**config.mk**
```make
export PLATFORM = ihp-sg13g2
export DESIGN_NAME = moving_ground_segment
export DESIGN_NICKNAME = d
export VERILOG_FILES = /design/src/rtl/moving_ground_segment.sv
export SDC_FILE = /design/constraint.sdc
export NUM_CORES = 1
export LEC_CHECK = 0
export BUFFER_PORTS_ARGS = -buffer_cell sg13g2_buf_2
export CORE_UTILIZATION = 45
export DETAILED_ROUTE_END_ITERATION = 16
export GPL_ROUTABILITY_DRIVEN = 0
export PLACE_DENSITY = 0.67
export SLEW_MARGIN = 15
export SYNTH_ARGS = -nofsm -noshare
export SYNTH_HDL_FRONTEND = slang
export SYNTH_SLANG_ARGS = --single-unit
```
**constraint.sdc**
```tcl
create_clock -name clk -period 2.2 [get_ports clk]
set_clock_uncertainty 0.05 [all_clocks]
set_input_delay 0.22 -clock clk [delete_from_list [all_inputs] [get_ports clk]]
set_output_delay 0.22 -clock clk [all_outputs]
set_load 0.02 [all_outputs]
```
**src/rtl/moving_ground_segment.sv**
```systemverilog
// moving_ground_segment: one scrolling ground rectangle feeding the movingGround mux
// Ports:
//   clk, reset          clock, synchronous active-high reset
//   pixelX, pixelY      current VGA pixel
//   startOfFrame        one-cycle pulse per frame; the only moment the position moves
//   start, stop         scroll control pulses (stop wins when both are high)
//   speed               scroll speed in fixed-point units per frame
//   offsetX, offsetY    pixel offset inside the segment, zero outside it
//   drawRequest         pixel lies inside the segment
//   wrapped             one-cycle pulse when the segment re-enters at the right edge
// Build option: define RANDOM_GAP_EN to add an LFSR-driven 0..127 px gap on re-entry.
module moving_ground_segment #(
   parameter logic [10:0] INIT_X   = 11'd0,
   parameter logic [10:0] TOP_Y    = 11'd448,
   parameter logic [10:0] SEG_W    = 11'd320,
   parameter logic [10:0] SEG_H    = 11'd32,
   parameter logic [10:0] SCREEN_W = 11'd640,
   parameter int          FP_MULT  = 64
) (
   input  logic        clk,
   input  logic        reset,
   input  logic [10:0] pixelX,
   input  logic [10:0] pixelY,
   input  logic        startOfFrame,
   input  logic        start,
   input  logic        stop,
   input  logic [7:0]  speed,
   output logic [10:0] offsetX,
   output logic [10:0] offsetY,
   output logic        drawRequest,
   output logic        wrapped
);
   localparam int SH = $clog2(FP_MULT);
   localparam logic [17:0] INIT_POS = {7'b0, INIT_X} << SH;
   typedef enum logic [1:0] {IDLE, SCROLL, STOPPED} state_t;
   state_t state, state_nxt;
   logic signed [17:0] pos_fp, pos_sub, pos_nxt;
   logic [17:0] reentry;
   logic signed [17-SH:0] left_x, left_sub;
   logic signed [12:0] lx, lx_sub, px, seg_w;
   logic move, wrap, in_x, in_y;
   // position is held in fixed point; the integer pixel X is the floor of posFP/FP_MULT
   assign left_x   = pos_fp[17:SH];
   assign pos_sub  = pos_fp - $signed({10'b0, speed});
   assign left_sub = pos_sub[17:SH];
   assign lx       = 13'(left_x);
   assign lx_sub   = 13'(left_sub);
   assign px       = $signed({2'b0, pixelX});
   assign seg_w    = $signed({2'b0, SEG_W});
`ifdef RANDOM_GAP_EN
   logic [7:0] lfsr, lfsr_step;
   // right-shifting Galois form of x^8+x^6+x^5+x^4+1
   assign lfsr_step = {1'b0, lfsr[7:1]} ^ (lfsr[0] ? 8'hB8 : 8'h00);
   assign reentry   = ({7'b0, SCREEN_W} + {11'b0, lfsr_step[6:0]}) << SH;
   always_ff @(posedge clk)
      if (reset)
         lfsr <= 8'hA5;
      else if (wrap)
         lfsr <= lfsr_step;
`else
   assign reentry = {7'b0, SCREEN_W} << SH;
`endif
   always_comb begin
      state_nxt = stop ? ((state == IDLE) ? IDLE : STOPPED) : (start ? SCROLL : state);
      // the position update sees the state as changed by this cycle's start/stop
      move      = (state_nxt == SCROLL) && startOfFrame;
      wrap      = move && (lx_sub + seg_w <= 13'sd0);
      pos_nxt   = wrap ? $signed(reentry) : (move ? pos_sub : pos_fp);
   end
   // draw test uses the pre-update position of this cycle
   assign in_x = (px >= lx) && (px < lx + seg_w);
   assign in_y = ({1'b0, pixelY} >= {1'b0, TOP_Y}) && ({1'b0, pixelY} < {1'b0, TOP_Y} + {1'b0, SEG_H});
   always_ff @(posedge clk) begin
      if (reset) begin
         state       <= IDLE;
         pos_fp      <= $signed(INIT_POS);
         offsetX     <= 11'd0;
         offsetY     <= 11'd0;
         drawRequest <= 1'b0;
         wrapped     <= 1'b0;
      end else begin
         state       <= state_nxt;
         pos_fp      <= pos_nxt;
         drawRequest <= in_x && in_y;
         offsetX     <= (in_x && in_y) ? pixelX - left_x[10:0] : 11'd0;
         offsetY     <= (in_x && in_y) ? pixelY - TOP_Y : 11'd0;
         wrapped     <= wrap;
      end
   end
endmodule

```
==> summary.md, run 1 <==
| Metric | Value |
|---|---|
| # port buffers | `58` |
| CTS Buffer Depth | `2` |
| Total Nets Final | `496` |
| Initial Util | `a little under half` |
| First-pass GRT wire length | `14,000 um` |
| #FFs+latches synth | `44` |
| PostCTS Resize Cnt | `0` |
| Die ar. | `~20,000 um2` |
| Vias after detailed routing | `~2,400` |
| Later-pin clock latency in the skew report | `0.23 ns` |
| Max-fanout violation count | `0` |
| Post-Syn Area | `5110 um2` |
| Sequential element share of the synthesized area | `42.2%` |
| Worst slew margin | `between 80 and 90%` |
| Most area-consuming cells after synthesis | `dfrbpq_1 42%, xnor2_1 7.7%, nor2_1 7.5%, o21ai_1 4.8%, a21oi_1 3.9%` |
| Fmax | `513 MHz` |
| CP arrival | `between 2 and 2.5 ns` |
| Root Buffer | `buf_4` |
| Worst Tran Pin Value | `0.353 ns` |
| Initial drt markers | `109` |
| Ordered cell list for the critical path | `nor2b_2 -> a21oi_1 -> a221oi_1 -> buf_1 -> o21ai_1 -> a221oi_1 -> nor3_2 -> or4_1 -> nand3b_1 -> buf_1 -> nor2_1` |
| Dpl hpwl | `6930 um` |
| WS Path Type | `reg2reg` |
| Drt pass-1 iters | `4` |
| Final setup violation count | `0` |
| Final period util | `around nine tenths` |
| Power density over the cells | `between 200 and 300 nW/um2` |
| Die X | `between 100 and 150 um` |
| CP endpoint kind | `flip-flop` |
| Std cell rows | `27` |
| Cell family with most CP delay | `compound AO/OA/AOI/OAI gates` |
| Gate Count Post-Synth | `341` |
| Die height | `142 um` |
| Critical path fanouts, max | `6` |
| ANT cells | `0` |
| Slew Viols, Final | `0` |
| Post-CTS Hold Buffers | `0` |
| Setup TNS | `0 ns` |
| Overflow after GRT | `0` |
| Unrepaired setup endpoints after global routing | `no` |
| Pleak | `approximately 0.31 uW` |
| Initial antenna violation count | `0` |
| Core Area | `10,800 um2` |
| Leading register cell type out of synthesis | `dfrbpq_1` |
| Mean post-synth cell area | `15.0 um2` |
| Worst Hold Class | `in2reg` |
| Drt total wl | `8620 um` |
| Vias in the first global route | `2,368` |
| Power Total | `1830 uW` |
| Post-CTS Setup Inserts | `0` |
| Outcome | `complete, no violations` |
| Yosys warnings | `1` |
| Routed Antenna Nets | `0` |
| CTS tree | `done` |
| Tmin final | `1.95 ns` |
| Max_cap viols | `0` |
| Largest net degree at the start of global routing | `9` |
| Buf+Inv Stages, Crit Path | `2` |
| Post-synth top area share | `a little over two fifths` |
| Drt drc | `0` |
| Critical Path Slowest Stage Cell | `a221oi_1` |
| Tot GR Track Use | `6.12%` |
| CP max stage delay | `between 0.2 and 0.3 ns` |
| Final hold violations | `0` |
| I/O Pins | `slightly below 60` |
| Largest area contributor in the netlist | `dfrbpq_1` |
| Netlist cell types | `35` |
| Maximum VDD drop | `2740 uV` |
| Worst Path Required | `2.27 ns` |
| Average routed wire per standard cell | `18.6 um` |
| Routed vias/inst | `~5.2` |
| Layout cell share with drive strength beyond 1 | `19.2%` |
| H-tree Lvls | `3` |
| CTS Buf Count | `9` |
| Tap Cells | `0` |
| Startpoint type of the worst setup path | `flip-flop` |
| Synthesis-to-finish area growth | `19.3%` |
| CTS Sinks | `44` |
| Worst-path clk slew | `0.05 ns` |
## cell usage in the layout, fill, tap and decap left out, drive strengths merged, types with 5 or more instances in the layout
| master | Yosys | layout |
|---|---|---|
| buf | 11 | 79 |
| nor2 | 63 | 63 |
| dfrbpq | 44 | 44 |
| tiehi | 1 | 44 |
| o21ai | 27 | 27 |
| xnor2 | 27 | 27 |
| inv | 19 | 23 |
| a21oi | 22 | 22 |
| nor2b | 20 | 20 |
| nand2b | 16 | 16 |
| nor3 | 14 | 14 |
| nand2 | 13 | 13 |
| tielo | 1 | 8 |
| a221oi | 7 | 7 |
| and2 | 7 | 7 |
| xor2 | 7 | 7 |
| a21o | 6 | 6 |
| nand4 | 6 | 6 |
| nand3 | 5 | 5 |
| a22oi | 5 | 5 |
## synth_stat cells, drive strengths merged, types with 7 or more instances
cell type and count:
dfrbpq 44, nand2 13, inv 19, and2 7
nand2b 16, nor2 63, o21ai 27, nor2b 20
a221oi 7, a21oi 22, xnor2 27, xor2 7
nor3 14, buf 11
## cell families (layout without fill, tap and decap cells)
logic type,after synthesis,in the layout,share of synthesized area (%)
other,2,52,0.284
flip-flops,44,44,42.2
buffers and inverters,30,102,4.90
AND/OR/NAND/NOR,160,160,28.3
multiplexers,4,4,1.46
XOR/XNOR,34,34,9.66
AO/OA/AOI/OAI,67,67,13.2
## power breakdown
group	switching (uW)	internal [uW]	total, uW
registers	21.9	1120	1150
clock network	179	156	335
logic	196	150	345
## flip-flops by register name (all words and copies together), names as in the netlist
signal and count:
offsetY 11, state 2, pos_fp 18, wrapped 1, offsetX 11, drawRequest 1
## final cells by class
| class | count | area (um2) |
|---|---|---|
| fillers | 643 | 4730 |
| inverters | 19 | 103 |
| repair buffers | 70 | 617 |
| clock buffers | 9 | 131 |
| multi-input cells | 265 | 2690 |
| flip-flops and latches | 44 | 2160 |
| clock inverters | 4 | 21.8 |
| tie cells | 52 | 377 |
## routing by layer
layer | wire length, um | track usage (%) | vias to the layer above
Metal5 | 0 | 0 | -
Metal1 | - | - | 1367
Metal3 | 3560 | 9.17 | 46
Metal2 | 4830 | 16.1 | 1006
Metal4 | 236 | 0 | 0
## final timing paths
kind                            slack, ns  startpoint         to  cells past startpoint
worst max-delay path                 0.25   pos_fp[0]  pos_fp[4]                     11
worst min-delay path                 0.08        stop   state[0]                      2
worst max register to register       0.25   pos_fp[0]  pos_fp[4]                     11
worst min register to register       0.27    state[1]   state[1]                      2
## per-stage QoR
step                      setup slack (ns)  std cells  utilization [%]  area, um2  hold slack [ns]
after global routing                0.0258        463             56.3       6100           0.0550
after CTS                            0.224        463             56.3       6100           0.0653
after detailed placement             0.105        450             54.9       5940            0.261
after floorplan                      0.492        391                -       5470            0.229
final                                0.252        463             56.3       6100           0.0820
after global placement               0.207        450             54.9       5940            0.247
Note: power is estimated with default switching activity, not from simulation.
==> run 2: changes to the inputs <==
--- a/config.mk
+++ b/config.mk
@@ -5,11 +5,13 @@
 export SDC_FILE = /design/constraint.sdc
 export NUM_CORES = 1
 export LEC_CHECK = 0
+export ABC_AREA = 1
 export BUFFER_PORTS_ARGS = -buffer_cell sg13g2_buf_2
 export CORE_UTILIZATION = 45
 export DETAILED_ROUTE_END_ITERATION = 16
 export GPL_ROUTABILITY_DRIVEN = 0
-export PLACE_DENSITY = 0.67
+export MAX_ROUTING_LAYER = Metal4
+export PLACE_DENSITY = 0.68
 export SLEW_MARGIN = 15
 export SYNTH_ARGS = -nofsm -noshare
 export SYNTH_HDL_FRONTEND = slang
==> run 2 against run 1 <==
Sequential power about the same. Synthesized area fell by 7.6%. Die area shrank 5.7%. Utilization increased by 1.9 points.
==> summary.md, run 2 <==
| Metric | Value |
|---|---|
| Drt pass-1 iters | `4` |
| Tot GR Track Use | `8.39%` |
| Largest net degree at the start of global routing | `9` |
| Most area-consuming cells after synthesis | `dfrbpq_1 46%, xnor2_1 8.0%, nor2_1 6.8%, nand2_1 6.5%, a21oi_1 5.4%` |
| Total Nets Final | `484` |
| Routed vias/inst | `just under 5` |
| Maximum VDD drop | `2920 uV` |
| H-tree Lvls | `3` |
| Power density over the cells | `308 nW/um2` |
| Vias after detailed routing | `2,171` |
| CTS tree | `done` |
| Slew Viols, Final | `0` |
| Clock power share | `around a fifth` |
| Max-fanout violation count | `0` |
| Netlist cell types | `28` |
| #FFs+latches synth | `44` |
| # port buffers | `58` |
| CTS Buffer Depth | `2` |
| CTS Buf Count | `9` |
| Die ar. | `18,900 um2` |
| Gate Count Post-Synth | `321` |
| Worst Hold Class | `in2reg` |
| Startpoint type of the worst setup path | `flip-flop` |
| Routed Antenna Nets | `0` |
| First-pass GRT wire length | `13,100 um` |
| Largest area contributor in the netlist | `dfrbpq_1` |
| Worst Hold Depth | `2` |
| Pleak | `0.281 uW` |
| Die X | `137 um` |
| Layout cell share with drive strength beyond 1 | `22.2%` |
| Critical Path Slowest Stage Cell | `dfrbpq_1` |
| DP Worst Slack | `between 0.06 and 0.07 ns` |
| Reg2Reg Launch Point | `pos_fp[0]` |
| Yosys warnings | `1` |
| Net switching power | `385 uW` |
| Worst Tran Pin Value | `0.201 ns` |
| ANT cells | `0` |
| Ordered cell list for the critical path | `nor2_2 -> o21ai_1 -> nand2_1 -> nand2_2 -> nand2_2 -> nand2_2 -> nand3_1 -> nand2_2 -> nand2_2 -> nand2_2 -> a21oi_2 -> nand4_1 -> xnor2_1 -> nor2_2 -> nor2b_2 -> buf_2 -> nor3_2` |
| Sequential element share of the synthesized area | `between 40 and 50%` |
| WHS Endpoint | `offsetY[4]` |
| Later-pin clock latency in the skew report | `between 0.2 and 0.25 ns` |
| Leading register cell type out of synthesis | `dfrbpq_1` |
| Most common cell after layout, fill and taps aside | `buf_2` |
| Top cells by count, synth | `44 x dfrbpq_1, 44 x nor2_1, 42 x nand2_1` |
| Outcome | `complete, no violations` |
| I/O Pins | `59` |
| Worst-path clk slew | `around 0.050 ns` |
| Critical path fanouts, max | `5` |
| Reg2reg end | `pos_fp[11]` |
| Drt total wl | `7960 um` |
| CTS Sinks | `44` |
| Reg2Reg Depth | `17` |
| Max_cap viols | `0` |
| Worst Path Required | `2.27 ns` |
| Comb power frac | `18.0%` |
| Power Total | `1790 uW` |
| Core Area | `10,000 um2` |
| CP max stage delay | `about 0.20 ns` |
| Unrepaired setup endpoints after global routing | `yes` |
| Layout Utilization | `about three fifths` |
| PnR worst setup slack | `approximately 0.23 ns` |
| Flop-to-flop setup slack | `0.23 ns` |
| Initial antenna violation count | `0` |
| Final hold violations | `0` |
| Mean post-synth cell area | `14.7 um2` |
| Reg power frac | `between 60% and 70%` |
| Tap Cells | `0` |
| Die height | `137 um` |
| Fmax | `slightly above 500 MHz` |
| Top Registers | `pos_fp: 18 flops, offsetX: 11 flops, offsetY: 11 flops` |
| Average routed wire per standard cell | `17.7 um` |
| Final setup violation count | `0` |
| Initial Util | `47.2%` |
| CP most frequent cell | `nand2_2` |
| Initial drt markers | `85` |
| CP endpoint kind | `flip-flop` |
| Post-synth top area share | `a little under half` |
| Worst slew margin | `between 90% and 100%` |
| Overflow after GRT | `0` |
| Drt drc | `0` |
| Most frequent cells in the layout | `61 x buf_2, 44 x nor2_1, 44 x dfrbpq_1, 44 x tiehi, 42 x nand2_1` |
| Std cell rows | `26` |
| Synthesis-to-finish area growth | `23.3%` |
| Tmin final | `1.97 ns` |
| Root Buffer | `buf_4` |
| Int Pwr | `1410 uW` |
| WS Path Type | `reg2reg` |
| Vias in the first global route | `between 2,000 and 2,500` |
| Dpl hpwl | `approximately 6500 um` |
| CP Launch Point | `pos_fp[0]` |
| Buf+Inv Stages, Crit Path | `1` |
| Fillers | `581` |
| Sw Ratio | `21.5%` |
| CP arrival | `2.03 ns` |
| Max FFs per register | `18` |
| Cell family with most CP delay | `simple AND/OR/NAND/NOR gates` |
| Hold Crit Start | `pixelY[4]` |
| Post-Syn Area | `about 4700 um2` |
| Final period util | `89.4%` |
| Largest Register | `pos_fp` |
-- run 2: changes by cell type in the layout (fill, tap and decap cells not counted), moves of 7 or more --
cell / previous run / this run
nand2_1: 12 / 42
o21ai_1: 27 / 11
inv_1: 23 / 36
nor2_1: 53 / 44
nand2_2: 1 / 9
nor3_2: 2 / 10
a221oi_1: 7 / 0
and2_1: 7 / 0
nand3_1: 5 / 12
-- run 2: stage by stage --
stage               TNS (ns)  instances  hold WS, ns  instance area [um2]
global placement           0        436        0.260                 5640
detailed placement         0        436        0.262                 5640
CTS                        0        449       0.0723                 5790
finish                     0        451       0.0848                 5820
floorplan                  0        371        0.242                 5090
global route         -0.0713        451       0.0559                 5820
-- run 2: cell type report --
class / count / area [um2] / area share, %
multi-input cells: 236 / 2310 / 39.7
clock buffers: 9 / 131 / 2.24
tie cells: 52 / 377 / 6.48
inverters: 33 / 181 / 3.12
repair buffers: 73 / 648 / 11.1
flip-flops and latches: 44 / 2160 / 37.0
clock inverters: 4 / 21.8 / 0.374
-- run 2: routing by layer --
metal   vias up  global-route usage (%)  wire length, um
Metal5        -                       -                0
Metal4        0                       0              113
Metal3       34                    8.57             3090
Metal2      869                    16.5             4760
Metal1     1268                       -                -
-- run 2: repair_timing --
item / CTS / global route
gates resized for setup: 0 / 6
setup endpoints to repair: 0 / 28
hold buffers: 0 / 0
setup buffers: 0 / 2
-- run 2: logic make-up (layout without fill, tap and decap cells) --
group                  Yosys count  after routing  synth area share (%)
AND/OR/NAND/NOR                157            157                  29.3
AO/OA/AOI/OAI                   44             44                  8.76
XOR/XNOR                        35             35                  10.8
other                            2             52                 0.307
flip-flops                      44             44                  45.6
buffers and inverters           39            119                  5.26
-- run 2: worst max path at each step --
stage	endpoint	slack (ns)	depth (start not counted)
after global routing	pos_fp[10]	-0.01	21
after CTS	pos_fp[1]	0.15	17
after floorplan	pos_fp[10]	0.42	18
after detailed placement	pos_fp[1]	0.06	19
final	pos_fp[11]	0.23	17
after global placement	pos_fp[4]	0.09	19
-- run 2: power by group through the flow --
| stage | Sequential [uW] | Combinational, uW | Clock, uW |
|---|---|---|---|
| final | 1130 | 322 | 336 |
| after global routing | 1130 | 364 | 390 |
| after CTS | 1130 | 315 | 354 |
| after detailed placement | 1150 | 312 | 0 |
| after global placement | 1150 | 309 | 0 |
| after floorplan | 1150 | 238 | 0 |
==> run 3: changes to the inputs <==
--- a/config.mk
+++ b/config.mk
@@ -12,6 +12,7 @@
 export GPL_ROUTABILITY_DRIVEN = 0
 export MAX_ROUTING_LAYER = Metal4
 export PLACE_DENSITY = 0.68
+export REMOVE_ABC_BUFFERS = 1
 export SLEW_MARGIN = 15
 export SYNTH_ARGS = -nofsm -noshare
 export SYNTH_HDL_FRONTEND = slang
==> run 3 against run 2 <==
Wire length fell by 2.9%. Sequential cell count did not move. Setup slack improved by 0.041 ns. Design area rose by 0.12%. Fmax rose by 2.2%. Register-to-register slack improved by 0.04 ns. Sequential power barely moved. Largest cell class unchanged.
==> summary.md, run 3 (synthesis results as in run 2) <==
| Metric | Value |
|---|---|
| Outcome | `complete, no violations` |
| Layout cell share with drive strength beyond 1 | `22.3%` |
| Setup TNS | `0 ns` |
| Synthesis-to-finish area growth | `23.5%` |
| Register Area | `between 2000 and 2500 um2` |
| Reg2Reg Launch Point | `pos_fp[0]` |
| Final setup violation count | `0` |
| CTS tree | `done` |
| Die X | `between 100 and 150 um` |
| Hold Crit Start | `pixelY[1]` |
| Later-pin clock latency in the skew report | `0.23 ns` |
| H-tree Lvls | `3` |
| Initial antenna violation count | `0` |
| Startpoint type of the worst setup path | `flip-flop` |
| Vias after detailed routing | `2,143` |
| I/O Pins | `59` |
| Routed Antenna Nets | `0` |
| Largest net degree at the start of global routing | `9` |
| Total Nets Final | `just under 500` |
| Slew Viols, Final | `0` |
| CTS Buf Count | `9` |
| Tap Cells | `0` |
| Largest Register | `pos_fp` |
| Die ar. | `18,900 um2` |
| Initial drt markers | `83` |
| Worst Tran Pin Value | `0.213 ns` |
| Drt drc | `0` |
| Die height | `137 um` |
| Final period util | `between 80 and 90%` |
| Dpl hpwl | `6330 um` |
| Worst Hold Class | `in2reg` |
| Routed vias/inst | `roughly 4.7` |
| WHS Endpoint | `offsetY[1]` |
| ANT cells | `0` |
| Std cell rows | `26` |
| Reg2reg end | `pos_fp[17]` |
| WS Path Type | `reg2reg` |
| Max_cap viols | `0` |
| Fmax | `just over 500 MHz` |
| Flop-to-flop setup slack | `0.28 ns` |
| CTS Sinks | `44` |
| Drt pass-1 iters | `4` |
| Tmin final | `1.92 ns` |
| Drt total wl | `7730 um` |
| Tot GR Track Use | `8.15%` |
| CP arrival | `1.97 ns` |
| Worst-path clk slew | `0.04 ns` |
| Worst Path Required | `2.25 ns` |
| Core Area | `~10,000 um2` |
| Maximum VDD drop | `2720 uV` |
| CP endpoint kind | `flip-flop` |
| # port buffers | `58` |
| Initial Util | `a little under half` |
| Post-CTS Hold Buffers | `0` |
| Most common cell after layout, fill and taps aside | `buf_2` |
| Layout Utilization | `58.3%` |
| Most frequent cells in the layout | `61 x buf_2, 44 x nor2_1, 44 x tiehi` |
| Worst slew margin | `between 90% and 100%` |
| Vias in the first global route | `2,244` |
| CTS Buffer Depth | `2` |
| First-pass GRT wire length | `between 10,000 and 15,000 um` |
| Critical path fanouts, max | `8` |
| Max-fanout violation count | `0` |
| Root Buffer | `buf_4` |
| Worst Hold Depth | `2` |
| Max FFs per register | `18` |
| Unrepaired setup endpoints after global routing | `no` |
| Overflow after GRT | `0` |
| Area of the multi-input gates | `2320 um2` |
| Fillers | `587` |
| Top Registers | `pos_fp: 18 flops, offsetX: 11 flops, offsetY: 11 flops` |
| Average routed wire per standard cell | `17.1 um` |
| Power density over the cells | `305 nW/um2` |
| Final hold violations | `0` |
| Pleak | `0.280 uW` |
| Reg2Reg Depth | `20` |
[run 3: cell types whose count changed in the layout (fill, tap and decap cells not counted), sizes merged]
| cell | before | now |
|---|---|---|
| buf | 82 | 83 |
[run 3: metal layers]
| metal | wire length, um | track usage [%] | vias to the layer above |
|---|---|---|---|
| Metal5 | 0 | - | - |
| Metal1 | - | - | 1262 |
| Metal2 | 4300 | 15.0 | 857 |
| Metal3 | 3330 | 9.03 | 24 |
| Metal4 | 99 | 0.146 | 0 |
[run 3: worst max path at each step]
stage	startpoint	endpoint	slack, ns	depth (start not counted)
after global placement	pixelX[1]	offsetX[1]	0.17	18
after global routing	pos_fp[1]	pos_fp[3]	0.02	21
after floorplan	speed[0]	pos_fp[0]	0.35	17
after CTS	pos_fp[7]	offsetX[3]	0.12	17
after detailed placement	speed[0]	pos_fp[8]	0.14	19
final	pos_fp[0]	pos_fp[17]	0.28	20
[run 3: through the flow]
step           power [uW]  area (um2)  hold WS, ns  setup slack (ns)  std cells
3_3_place_gp         1450        5630        0.269             0.169        434
4_1_cts              1790        5780       0.0774             0.119        447
2_1_floorplan        1380        5020        0.226             0.347        365
3_5_place_dp         1460        5630        0.286             0.143        434
6_report             1780        5830       0.0889             0.275        452
5_1_grt              1870        5830       0.0632            0.0209        452
[run 3: worst max-delay path: stages (launching register included)]
cell and delay [ns]:
dfrbpq_1 0.20, nor2_2 0.08, o21ai_1 0.10, nand2_1 0.06
nand2_2 0.06, nand2_2 0.04, nand2_2 0.05, nand3_1 0.05
nand2_2 0.07, nand2_2 0.04, nand2_2 0.06, nand2_1 0.06
nand3_1 0.12, nor2b_2 0.11, nand3_1 0.13, nand2_1 0.10
nand2_2 0.06, nor2_2 0.06, nor2b_2 0.04, buf_2 0.13
nor3_1 0.10
[run 3: repair_timing]
| item | CTS | global route |
|---|---|---|
| endpoints found under the setup margin | 0 | 17 |
| setup buffers | 0 | 5 |
| gates resized for setup | 0 | 4 |
[run 3: where the power goes]
part	internal (uW)	switching (uW)
Clock	156	174
Sequential	1110	17.5
Combinational	132	185
[run 3: area by class of cell]
| cell class | count | area share (%) |
|---|---|---|
| Inverter | 33 | 3.11 |
| Clock buffer | 9 | 2.24 |
| Sequential cell | 44 | 37.0 |
| Multi-Input combinational cell | 236 | 39.7 |
| Tie cell | 52 | 6.47 |
| Clock inverter | 4 | 0.373 |
| Timing Repair Buffer | 74 | 11.1 |
